## src/rtl/appliance_pkg.sv

```systemverilog
// Shared types and defaults for the appliance controller.
// State codes are fixed because they leave the block on state_o.
package appliance_pkg;

    typedef enum logic [1:0] {
        IDLE  = 2'd0,
        RUN   = 2'd1,
        DOOR  = 2'd2,
        FAULT = 2'd3
    } state_e;

    localparam logic [31:0] RUN_CYCLES_DEF  = 32'd1_500_000_000;
    localparam logic [31:0] BEEP_CYCLES_DEF = 32'd12_500_000;
    localparam int          CNT_W_DEF       = 32;

endpackage

```

## src/rtl/appliance_if.sv

```systemverilog
// Debounced switch levels in, motor/LED/buzzer drives out.
// master drives the switches; slave is the controller.
interface appliance_if;

    logic       on_db;
    logic       off_db;
    logic       err_db;
    logic       open_db;
    logic       motor_en;
    logic       led_run;
    logic       led_door;
    logic       led_fault;
    logic       buzzer;
    logic [1:0] state_o;
    logic       done_pulse;

    modport master (
        output on_db,
        output off_db,
        output err_db,
        output open_db,
        input  motor_en,
        input  led_run,
        input  led_door,
        input  led_fault,
        input  buzzer,
        input  state_o,
        input  done_pulse
    );

    modport slave (
        input  on_db,
        input  off_db,
        input  err_db,
        input  open_db,
        output motor_en,
        output led_run,
        output led_door,
        output led_fault,
        output buzzer,
        output state_o,
        output done_pulse
    );

endinterface

```

## src/rtl/appliance_ctrl_beep_gen.sv

```systemverilog
// Buzzer driver: fixed-length beeps, restartable, plus fault alarm.
// alarm_en takes over the counter; dropping it silences the buzzer.
module beep_gen
    import appliance_pkg::*;
#(
    parameter int          CNT_W       = CNT_W_DEF,
    parameter logic [31:0] BEEP_CYCLES = BEEP_CYCLES_DEF
) (
    input  logic clk_50MHz,
    input  logic reset_n,
    input  logic beep_req,
    input  logic alarm_en,
    output logic buzzer
);

    localparam logic [CNT_W-1:0] BEEP_LAST = CNT_W'(BEEP_CYCLES - 32'd1);

    logic [CNT_W-1:0] beep_cnt_q, beep_cnt_d;
    logic             buzzer_q, buzzer_d;
    logic             alarm_q, alarm_d;

    always_comb begin
        beep_cnt_d = beep_cnt_q;
        buzzer_d   = buzzer_q;
        alarm_d    = alarm_en;
        if (alarm_en) begin
            // First alarm cycle starts high regardless of any beep in flight
            if (!alarm_q) begin
                buzzer_d   = 1'b1;
                beep_cnt_d = '0;
            end else if (beep_cnt_q == BEEP_LAST) begin
                buzzer_d   = ~buzzer_q;
                beep_cnt_d = '0;
            end else begin
                beep_cnt_d = beep_cnt_q + CNT_W'(1);
            end
        end else if (alarm_q) begin
            buzzer_d   = 1'b0;
            beep_cnt_d = '0;
        end else if (beep_req) begin
            buzzer_d   = 1'b1;
            beep_cnt_d = '0;
        end else if (buzzer_q) begin
            if (beep_cnt_q == BEEP_LAST) begin
                buzzer_d   = 1'b0;
                beep_cnt_d = '0;
            end else begin
                beep_cnt_d = beep_cnt_q + CNT_W'(1);
            end
        end
    end

    always_ff @(posedge clk_50MHz) begin
        if (!reset_n) begin
            beep_cnt_q <= '0;
            buzzer_q   <= 1'b0;
            alarm_q    <= 1'b0;
        end else begin
            beep_cnt_q <= beep_cnt_d;
            buzzer_q   <= buzzer_d;
            alarm_q    <= alarm_d;
        end
    end

    assign buzzer = buzzer_q;

endmodule

```

## src/rtl/appliance_ctrl.sv

```systemverilog
// Appliance sequencer: idle, timed run, door pause and fault states.
// Consumes debounced switch levels; owns the run timer.
module appliance_ctrl
    import appliance_pkg::*;
#(
    parameter logic [31:0] RUN_CYCLES  = RUN_CYCLES_DEF,
    parameter logic [31:0] BEEP_CYCLES = BEEP_CYCLES_DEF,
    parameter int          CNT_W       = CNT_W_DEF
) (
    input  logic        clk_50MHz,
    input  logic        reset_n,
    appliance_if.slave  io
);

    localparam logic [CNT_W-1:0] RUN_LAST = CNT_W'(RUN_CYCLES - 32'd1);

    state_e           state_q, state_d;
    logic [CNT_W-1:0] run_cnt_q, run_cnt_d;
    logic             on_q, off_q;
    logic             done_q, done_d;
    logic             on_rise, off_rise;
    logic             beep_req;
    logic             alarm_en;
    logic             buzzer;

    assign on_rise  = io.on_db & ~on_q;
    assign off_rise = io.off_db & ~off_q;

    always_comb begin
        state_d   = state_q;
        run_cnt_d = run_cnt_q;
        done_d    = 1'b0;
        beep_req  = 1'b0;
        if (io.err_db) begin
            state_d = FAULT;
        end else begin
            unique case (state_q)
                IDLE: begin
                    if (on_rise) begin
                        beep_req = 1'b1;
                        if (!io.open_db) begin
                            state_d   = RUN;
                            run_cnt_d = '0;
                        end
                    end
                end
                RUN: begin
                    if (off_rise) begin
                        state_d   = IDLE;
                        run_cnt_d = '0;
                    end else if (io.open_db) begin
                        state_d = DOOR;
                    end else if (run_cnt_q == RUN_LAST) begin
                        state_d   = IDLE;
                        run_cnt_d = '0;
                        done_d    = 1'b1;
                        beep_req  = 1'b1;
                    end else begin
                        run_cnt_d = run_cnt_q + CNT_W'(1);
                    end
                end
                DOOR: begin
                    // Closing the door alone keeps the pause; ON resumes
                    if (off_rise) begin
                        state_d   = IDLE;
                        run_cnt_d = '0;
                    end else if (on_rise && !io.open_db) begin
                        state_d = RUN;
                    end
                end
                FAULT: begin
                    if (off_rise) begin
                        state_d   = IDLE;
                        run_cnt_d = '0;
                    end
                end
            endcase
        end
    end

    // Alarm tracks the next state so the buzzer moves with state_o
    assign alarm_en = (state_d == FAULT);

    always_ff @(posedge clk_50MHz) begin
        if (!reset_n) begin
            state_q   <= IDLE;
            run_cnt_q <= '0;
            done_q    <= 1'b0;
            on_q      <= io.on_db;
            off_q     <= io.off_db;
        end else begin
            state_q   <= state_d;
            run_cnt_q <= run_cnt_d;
            done_q    <= done_d;
            on_q      <= io.on_db;
            off_q     <= io.off_db;
        end
    end

    beep_gen #(
        .CNT_W       (CNT_W),
        .BEEP_CYCLES (BEEP_CYCLES)
    ) u_beep (
        .clk_50MHz (clk_50MHz),
        .reset_n   (reset_n),
        .beep_req  (beep_req),
        .alarm_en  (alarm_en),
        .buzzer    (buzzer)
    );

    assign io.state_o    = state_q;
    assign io.motor_en   = (state_q == RUN);
    assign io.led_run    = (state_q == RUN);
    assign io.led_door   = (state_q == DOOR);
    assign io.led_fault  = (state_q == FAULT);
    assign io.buzzer     = buzzer;
    assign io.done_pulse = done_q;

endmodule

```

## src/flat_wrapper.sv

```systemverilog
// flat-port wrapper written by rule: the top's interface ports become plain ports
module appliance_ctrl_flat import appliance_pkg::*;
#(
    parameter logic [31:0] RUN_CYCLES  = RUN_CYCLES_DEF,
    parameter logic [31:0] BEEP_CYCLES = BEEP_CYCLES_DEF,
    parameter int          CNT_W       = CNT_W_DEF
)
  (clk_50MHz, reset_n, io_on_db, io_off_db, io_err_db, io_open_db, io_motor_en, io_led_run, io_led_door, io_led_fault, io_buzzer, io_state_o, io_done_pulse);
  appliance_if io_i ();
  input  logic clk_50MHz;
  input  logic reset_n;
  input wire logic [$bits(io_i.on_db)-1:0] io_on_db;
  input wire logic [$bits(io_i.off_db)-1:0] io_off_db;
  input wire logic [$bits(io_i.err_db)-1:0] io_err_db;
  input wire logic [$bits(io_i.open_db)-1:0] io_open_db;
  output wire logic [$bits(io_i.motor_en)-1:0] io_motor_en;
  output wire logic [$bits(io_i.led_run)-1:0] io_led_run;
  output wire logic [$bits(io_i.led_door)-1:0] io_led_door;
  output wire logic [$bits(io_i.led_fault)-1:0] io_led_fault;
  output wire logic [$bits(io_i.buzzer)-1:0] io_buzzer;
  output wire logic [$bits(io_i.state_o)-1:0] io_state_o;
  output wire logic [$bits(io_i.done_pulse)-1:0] io_done_pulse;
  assign io_i.on_db = io_on_db;
  assign io_i.off_db = io_off_db;
  assign io_i.err_db = io_err_db;
  assign io_i.open_db = io_open_db;
  assign io_motor_en = io_i.motor_en;
  assign io_led_run = io_i.led_run;
  assign io_led_door = io_i.led_door;
  assign io_led_fault = io_i.led_fault;
  assign io_buzzer = io_i.buzzer;
  assign io_state_o = io_i.state_o;
  assign io_done_pulse = io_i.done_pulse;
  appliance_ctrl #(.RUN_CYCLES(RUN_CYCLES), .BEEP_CYCLES(BEEP_CYCLES), .CNT_W(CNT_W)) u_core (.clk_50MHz(clk_50MHz), .reset_n(reset_n), .io(io_i));
endmodule
```

## config.mk

```make
export PLATFORM = asap7
export DESIGN_NAME = appliance_ctrl_flat
export DESIGN_NICKNAME = d
export VERILOG_FILES = /design/src/rtl/appliance_pkg.sv /design/src/rtl/appliance_if.sv /design/src/rtl/appliance_ctrl_beep_gen.sv /design/src/rtl/appliance_ctrl.sv /design/src/flat_wrapper.sv
export SDC_FILE = /design/constraint.sdc
export NUM_CORES = 1
export LEC_CHECK = 0
export BUFFER_PORTS_ARGS = -buffer_cell BUFx2_ASAP7_75t_R
export CAP_MARGIN = 20
export CELL_PAD_IN_SITES_DETAIL_PLACEMENT = 2
export CELL_PAD_IN_SITES_GLOBAL_PLACEMENT = 2
export CORE_ASPECT_RATIO = 2
export CORE_MARGIN = 0.5
export CORE_UTILIZATION = 45
export CORNER = BC
export DETAILED_ROUTE_END_ITERATION = 6
export PLACE_DENSITY_LB_ADDON = 0.1
export SLEW_MARGIN = 20
export SYNTH_ARGS = -nofsm -noshare
export SYNTH_HDL_FRONTEND = slang
export SYNTH_SLANG_ARGS = --single-unit
export TNS_END_PERCENT = 100
```

## constraint.sdc

```tcl
# times in ps, capacitances in fF
create_clock -name clk_50MHz -period 670 [get_ports clk_50MHz]
set_clock_uncertainty 20 [all_clocks]
set_input_delay 33.5 -clock clk_50MHz [delete_from_list [all_inputs] [get_ports clk_50MHz]]
set_output_delay 33.5 -clock clk_50MHz [all_outputs]
set_load 3 [all_outputs]
```

# --- After elaboration in Yosys (flattened, before gate mapping) ---
# Index checks and enable logic that the tools add are counted.
word_totals:
  regBits: 71
  out_inout_bits: 8
classes:
  add_sub_neg: 2
  eq_ne: 11
  mux: 36
  bitwise: 8
  reduce_logical: 7
ops:
  columns: ["cell", "n"]
  rows:
  - ["$mux 32", 12]
  - ["$pmux 32 s3", 1]
  - ["$add 32x1->32 const B", 2]
  - ["$eq 32x24->1 const B", 1]
  - ["$eq 32x31->1 const B", 1]
  - ["$mux 2", 9]
  - ["$mux 1", 12]
  - ["$pmux 2 s4", 1]
  - ["$eq 2x2->1 const B", 3]
  - ["$ne 3x2->1 const B", 2]
  - ["$not 1->1", 6]
  - ["$reduce_and 5->1", 1]
  - ["$ne 2x1->1 const B", 2]
  - ["$reduce_bool 4->1", 1]
  - ["$reduce_or 3->1", 1]
  - ["$and 1x1->1", 2]
  - ["$eq 2x1->1 const B", 1]
  - ["$logic_not 2->1", 1]
  - ["$ne 2x2->1 const B", 1]
  - ["$pmux 1 s2", 1]
  - ["$reduce_or 2->1", 1]
  - ["$logic_and 1x1->1", 1]
  - ["$logic_not 1->1", 1]

# --- Depth between registers and ports, before layout ---
logic_depth:
  word_depth: 9
  ltp_mapped: 9

# --- Hierarchy ---
# A second synthesis with hierarchy kept.
hier_totals:
  hier_cells: 419
  hier_area_um2: 55.550
modules_own_cells:
  columns: ["mod", "n_inst", "cells_each", "area_per_inst_um2"]
  rows:
  - ["appliance_ctrl", 1, 231, 29.860]
  - ["beep_gen", 1, 188, 25.690]

# --- Worst setup path before layout ---
# No wires, ideal clock.
synth_path:
  kind: "reg2reg"
  startpoint: "reg u_core.u_beep.beep_cnt_q[0]"
  endpoint: "reg u_core.u_beep.beep_cnt_q[28]"
  setup_time_ps: 15.0
  t_arrival_ps: 257.5
  path_slack_ps: 377.5
  stages_incl_launch_ff: 10
  path_buffers: 2
  period_less_slack_ps: 292.5
  path_cell_list: "DFFHQNx1 OR5x1 BUFx3 OR5x1 BUFx3 OR3x2 NOR2x2 AND3x4 AND5x1 AO21x2"
synth_between:
  elab_chain_len: 6
  word_cells_on_any_way: 8
synth_lines:
  columns: ["item", "line", "source"]
  rows:
  - ["from (decl)", "appliance_ctrl_beep_gen.sv:18", "logic [CNT_W-1:0] beep_cnt_q, beep_cnt_d;"]
  - ["from (signal assigned)", "appliance_ctrl_beep_gen.sv:59", "beep_cnt_q <= beep_cnt_d;"]
  - ["$add 32x1->32 or $eq 32x24->1 (tied branches)", null, null]
  - ["$mux 32 (*)", "appliance_ctrl_beep_gen.sv:31, appliance_ctrl_beep_gen.sv:44", null]
  - ["$mux 32", "appliance_ctrl_beep_gen.sv:43", "end else if (buzzer_q) begin"]
  - ["$mux 32", "appliance_ctrl_beep_gen.sv:40", "end else if (beep_req) begin"]
  - ["$mux 32", "appliance_ctrl_beep_gen.sv:37", "end else if (alarm_q) begin"]
  - ["$mux 32 (*)", "appliance_ctrl_beep_gen.sv:26", "if (alarm_en) begin"]
# Mark *: on every way between the ends. The rest lies on a longest branch, timed or not. The select of a mux whose other input is x is not followed.
# A chain may end at the register's enable or synchronous reset.

# --- Final worst setup path ---
layout_path:
  startpoint: "reg u_core.run_cnt_q[0]"
  endpoint: "reg u_core.u_beep.beep_cnt_q[15]"
layout_between:
  elab_chain_len: 9
  word_cells_on_any_way: 16
layout_lines:
  columns: ["item", "line", "source"]
  rows:
  - ["from (decl)", "appliance_ctrl.sv:18", "logic [CNT_W-1:0] run_cnt_q, run_cnt_d;"]
  - ["from (signal assigned)", "appliance_ctrl.sv:93", "run_cnt_q <= run_cnt_d;"]
  - ["$eq 32x31->1 (*)", "appliance_ctrl.sv:53", "end else if (run_cnt_q == RUN_LAST) begin"]
  - ["$mux 1", "appliance_ctrl.sv:53", null]
  - ["$mux 1", "appliance_ctrl.sv:51", "end else if (io.open_db) begin"]
  - ["$mux 1", "appliance_ctrl.sv:48", "if (off_rise) begin"]
  - ["$pmux 1 s2", "appliance_ctrl.sv:37", "unique case (state_q)"]
  - ["$mux 1", "appliance_ctrl.sv:34", "if (io.err_db) begin"]
  - ["$mux 32", "appliance_ctrl_beep_gen.sv:40", null]
  - ["$mux 32", "appliance_ctrl_beep_gen.sv:37", null]
  - ["$mux 32", "appliance_ctrl_beep_gen.sv:26", null]
# Mark *: on every way between the ends. The rest lies on a longest branch, timed or not.

==> results.py <==
metrics = {
    "power_and_ir_drop": {
        "seqPwrFrac_pct": 45.8,
        "clkPwrFrac_pct": 45.9,
        "power.density_nw_per_um2": 5970,
        "vdd_drop_max_mv": 1.86,
        "p_leak_nw": 36.2,
        "swShare_pct": 23.2,
        "netSwitchingPower_w": 0.0000828,
        "p_int_w": 0.000274,
        "combinationalPowerShare_pct": 8.3,
    },
    "timing": {
        "period_needed_ps": 350,
        "max_slew_margin_pct": 43.6,
        "setup_violations": 0,
        "hold_ws_ps": 2.55,
        "fmax_mhz": 2860,
        "min_period_over_period_pct": 52.3,
        "rsz0062_at_grt": "false",
        "tightest_slew_ps": 180,
        "fin_tns_setup_ps": 0,
        "hold_viol": 0,
        "drv_slew": 0,
    },
    "grt": {
        "overflow": 0,
        "grt_pass1_vias": 3737,
        "grt_pass1_wl_um": 1790,
        "grt_max_degree": 32,
        "track_usage_pct": 9.75,
    },
    "route": {
        "ant_nets": 0,
        "routed_wl_um": 1080,
        "vias": 3726,
        "viasPerCell": 6.91,
        "drt_iter0_drc": 60,
        "routedWlPerCell_um": 2.00,
        "drt_first_pass_iters": 4,
        "drc": 0,
    },
    "run": {
        "drv_cap": 0,
    },
    "clocking": {
        "cts-buffers-inserted": 9,
        "clockBufferDepth": 2,
        "clock-sinks": 71,
        "root_buffer": "BUFx4",
        "cts.repair.resized": 0,
        "clk_pin_slew_ps": 19,
        "hold_buffers": 6,
        "htree_levels": 3,
        "clk_latency_ps": 48,
        "cts_setup_buffers": 0,
        "cts_tree": "done",
    },
    "worst_hold_path": {
        "hp-class": "primary input to flop",
        "min_path_cells": 4,
        "worstHoldEndpoint": "u_core.on_q",
        "min-delay-start": "io_on_db",
    },
    "floorplanning": {
        "start_util_pct": 45.8,
        "core_um2": 118,
        "dieHeight_um": 16.5,
        "die_w_um": 8.75,
        "num_rows": 57,
        "io_pins": 14,
        "dieArea_um2": 144,
    },
    "critical_path": {
        "rrSetupSlack_ps": 320,
        "cp-end-kind": "flop",
        "cp-start-kind": "flop",
        "r2r-start": "u_core.run_cnt_q[0]",
        "worstSetupPathType": "flop to flop",
        "timing.rr.end": "u_core.u_beep.beep_cnt_q[15]",
        "worstPathMaxFanout": 27,
        "crit_arrival_ps": 370,
        "reg2reg_depth": 7,
        "cp_data_required_time_ps": 689,
    },
    "finish": {
        "diodes": 0,
        "area_growth_syn_to_layout_pct": 10.5,
        "final_cells": 539,
        "layout_common_cells": "DFFHQNx1 (71), OR3x1 (37), AND2x2 (32)",
        "final_common_cell": "DFFHQNx1",
        "drive_gt1_share_pct": 31.1,
        "layout.nets": 426,
    },
    "synth": {
        "syn_avg_cell_area_um2": 0.132,
        "yosys.cell_types.count": 34,
        "yosys_most_used_dff": "DFFHQNx1",
        "post_synth_instance_area_um2": 54.1,
        "synth_fp_nets": 415,
        "synth-seq-cells": 71,
        "synthCells": 409,
        "yosys_warnings": 1,
        "async_flop_share_pct": 0,
        "yosysSeqAreaShare_pct": 38.3,
    },
    "placed_design": {
        "dp.cells": 516,
        "post-dp-hpwl_um": 751,
        "portBuffers": 13,
        "gp_congestion": 0.520,
    },
    "run_status": {
        "status": "complete, no violations",
    },
}
==> cells in the mapped netlist (3+ instances only) <==
library cell   n  area, um^2
AND2x2        32        2.80
OR4x1         19        1.94
OR3x1         37        3.24
OR5x1         10        1.17
NAND2x1       14        1.22
INVx1         30        1.31
XNOR2x2        3       0.481
AO32x1        11        1.28
AOI21x1       12        1.40
OA211x2       16        1.87
AND4x1        13        1.33
OAI21x1       20        2.33
AO21x1        11       0.962
DFFHQNx1      71        20.7
NAND3x1        3       0.481
OA21x2         9       0.919
OR2x2         12        1.05
NOR2x1        13        1.14
AND5x1         4       0.467
XOR2x2        15        2.41
BUFx2         14        1.02
NOR3x1         3       0.481
BUFx6f         4       0.583
AND3x1        20        1.75
==> how the worst max path moves through the flow <==
stage,from,endpoint,cells after the start
2_1_floorplan,u_core.u_beep.beep_cnt_q[0],u_core.u_beep.beep_cnt_q[28],9
5_1_grt,u_core.run_cnt_q[0],u_core.u_beep.beep_cnt_q[5],7
3_3_place_gp,u_core.run_cnt_q[3],u_core.u_beep.beep_cnt_q[20],7
6_report,u_core.run_cnt_q[0],u_core.u_beep.beep_cnt_q[15],7
3_5_place_dp,u_core.run_cnt_q[3],u_core.u_beep.beep_cnt_q[20],7
4_1_cts,u_core.run_cnt_q[0],u_core.u_beep.beep_cnt_q[20],7
==> per-layer routing <==
| layer | share of wire, % | wire length [um] | global-route usage, % |
|---|---|---|---|
| M2 | 41 | 438 | 21.3 |
| M3 | 53 | 577 | 21.0 |
| M4 | 4.3 | 46 | 2.19 |
| M5 | 1.6 | 17 | 2.80 |
| M6 | 0 | 0 | 0 |
| M7 | 0 | 0 | 0 |
==> metrics by stage <==
stage / utilization (%) / total power, W / area [um^2] / setup slack [ps]
after floorplan: - / 0.000196 / 54.1 / 378
after global placement: 47.9 / 0.000197 / 56.6 / 329
after detailed placement: 47.9 / 0.000198 / 56.6 / 323
after CTS: 50.6 / 0.000359 / 59.7 / 320
after global routing: 50.6 / 0.000365 / 59.7 / 306
final: 50.6 / 0.000357 / 59.7 / 320
==> sequential cells by signal, summed over array words and instances, names as in the netlist <==
register                  cells
u_core.u_beep.beep_cnt_q     32
u_core.run_cnt_q             32
u_core.u_beep.alarm_q         1
u_core.io.state_o             2
u_core.u_beep.buzzer          1
u_core.off_q                  1
u_core.on_q                   1
u_core.io.done_pulse          1
==> final cells by class <==
cell class	instances	area, um^2
Clock buffer	15	2.58
Clock inverter	1	0.0729
Fill cell	771	58.3
Inverter	30	1.31
Multi-Input combinational cell	288	30.3
Sequential cell	71	20.7
Tap cell	114	3.32
Timing Repair Buffer	20	1.46
==> power by group through the flow <==
stage | clock (W) | sequential, W | combinational (W)
floorplan | 0 | 0.000169 | 0.0000272
CTS | 0.000166 | 0.000163 | 0.0000295
detailed placement | 0 | 0.000169 | 0.0000287
global placement | 0 | 0.000169 | 0.0000283
finish | 0.000164 | 0.000163 | 0.0000297
global route | 0.000171 | 0.000163 | 0.0000312
==> cells by family (layout without fill, tap and decap cells) <==
group / Yosys count / in the layout / share of synthesized area (%)
and+or+nand+nor: 186 / 186 / 33.1
xor gates and xnor gates: 18 / 18 / 5.34
buffers and inverters: 50 / 66 / 5.71
AOI/OAI and AO/OA: 84 / 84 / 17.6
DFF: 71 / 71 / 38.3
==> critical path, cell delays in order, from the launching register on <==
cell      delay (ps)
DFFHQNx1          49
OR4x1             31
OR5x1             46
OR3x1             32
OR3x2             31
AND3x1            68
OAI21x1           26
OA211x2           23
(Power assumes the default switching activity.)
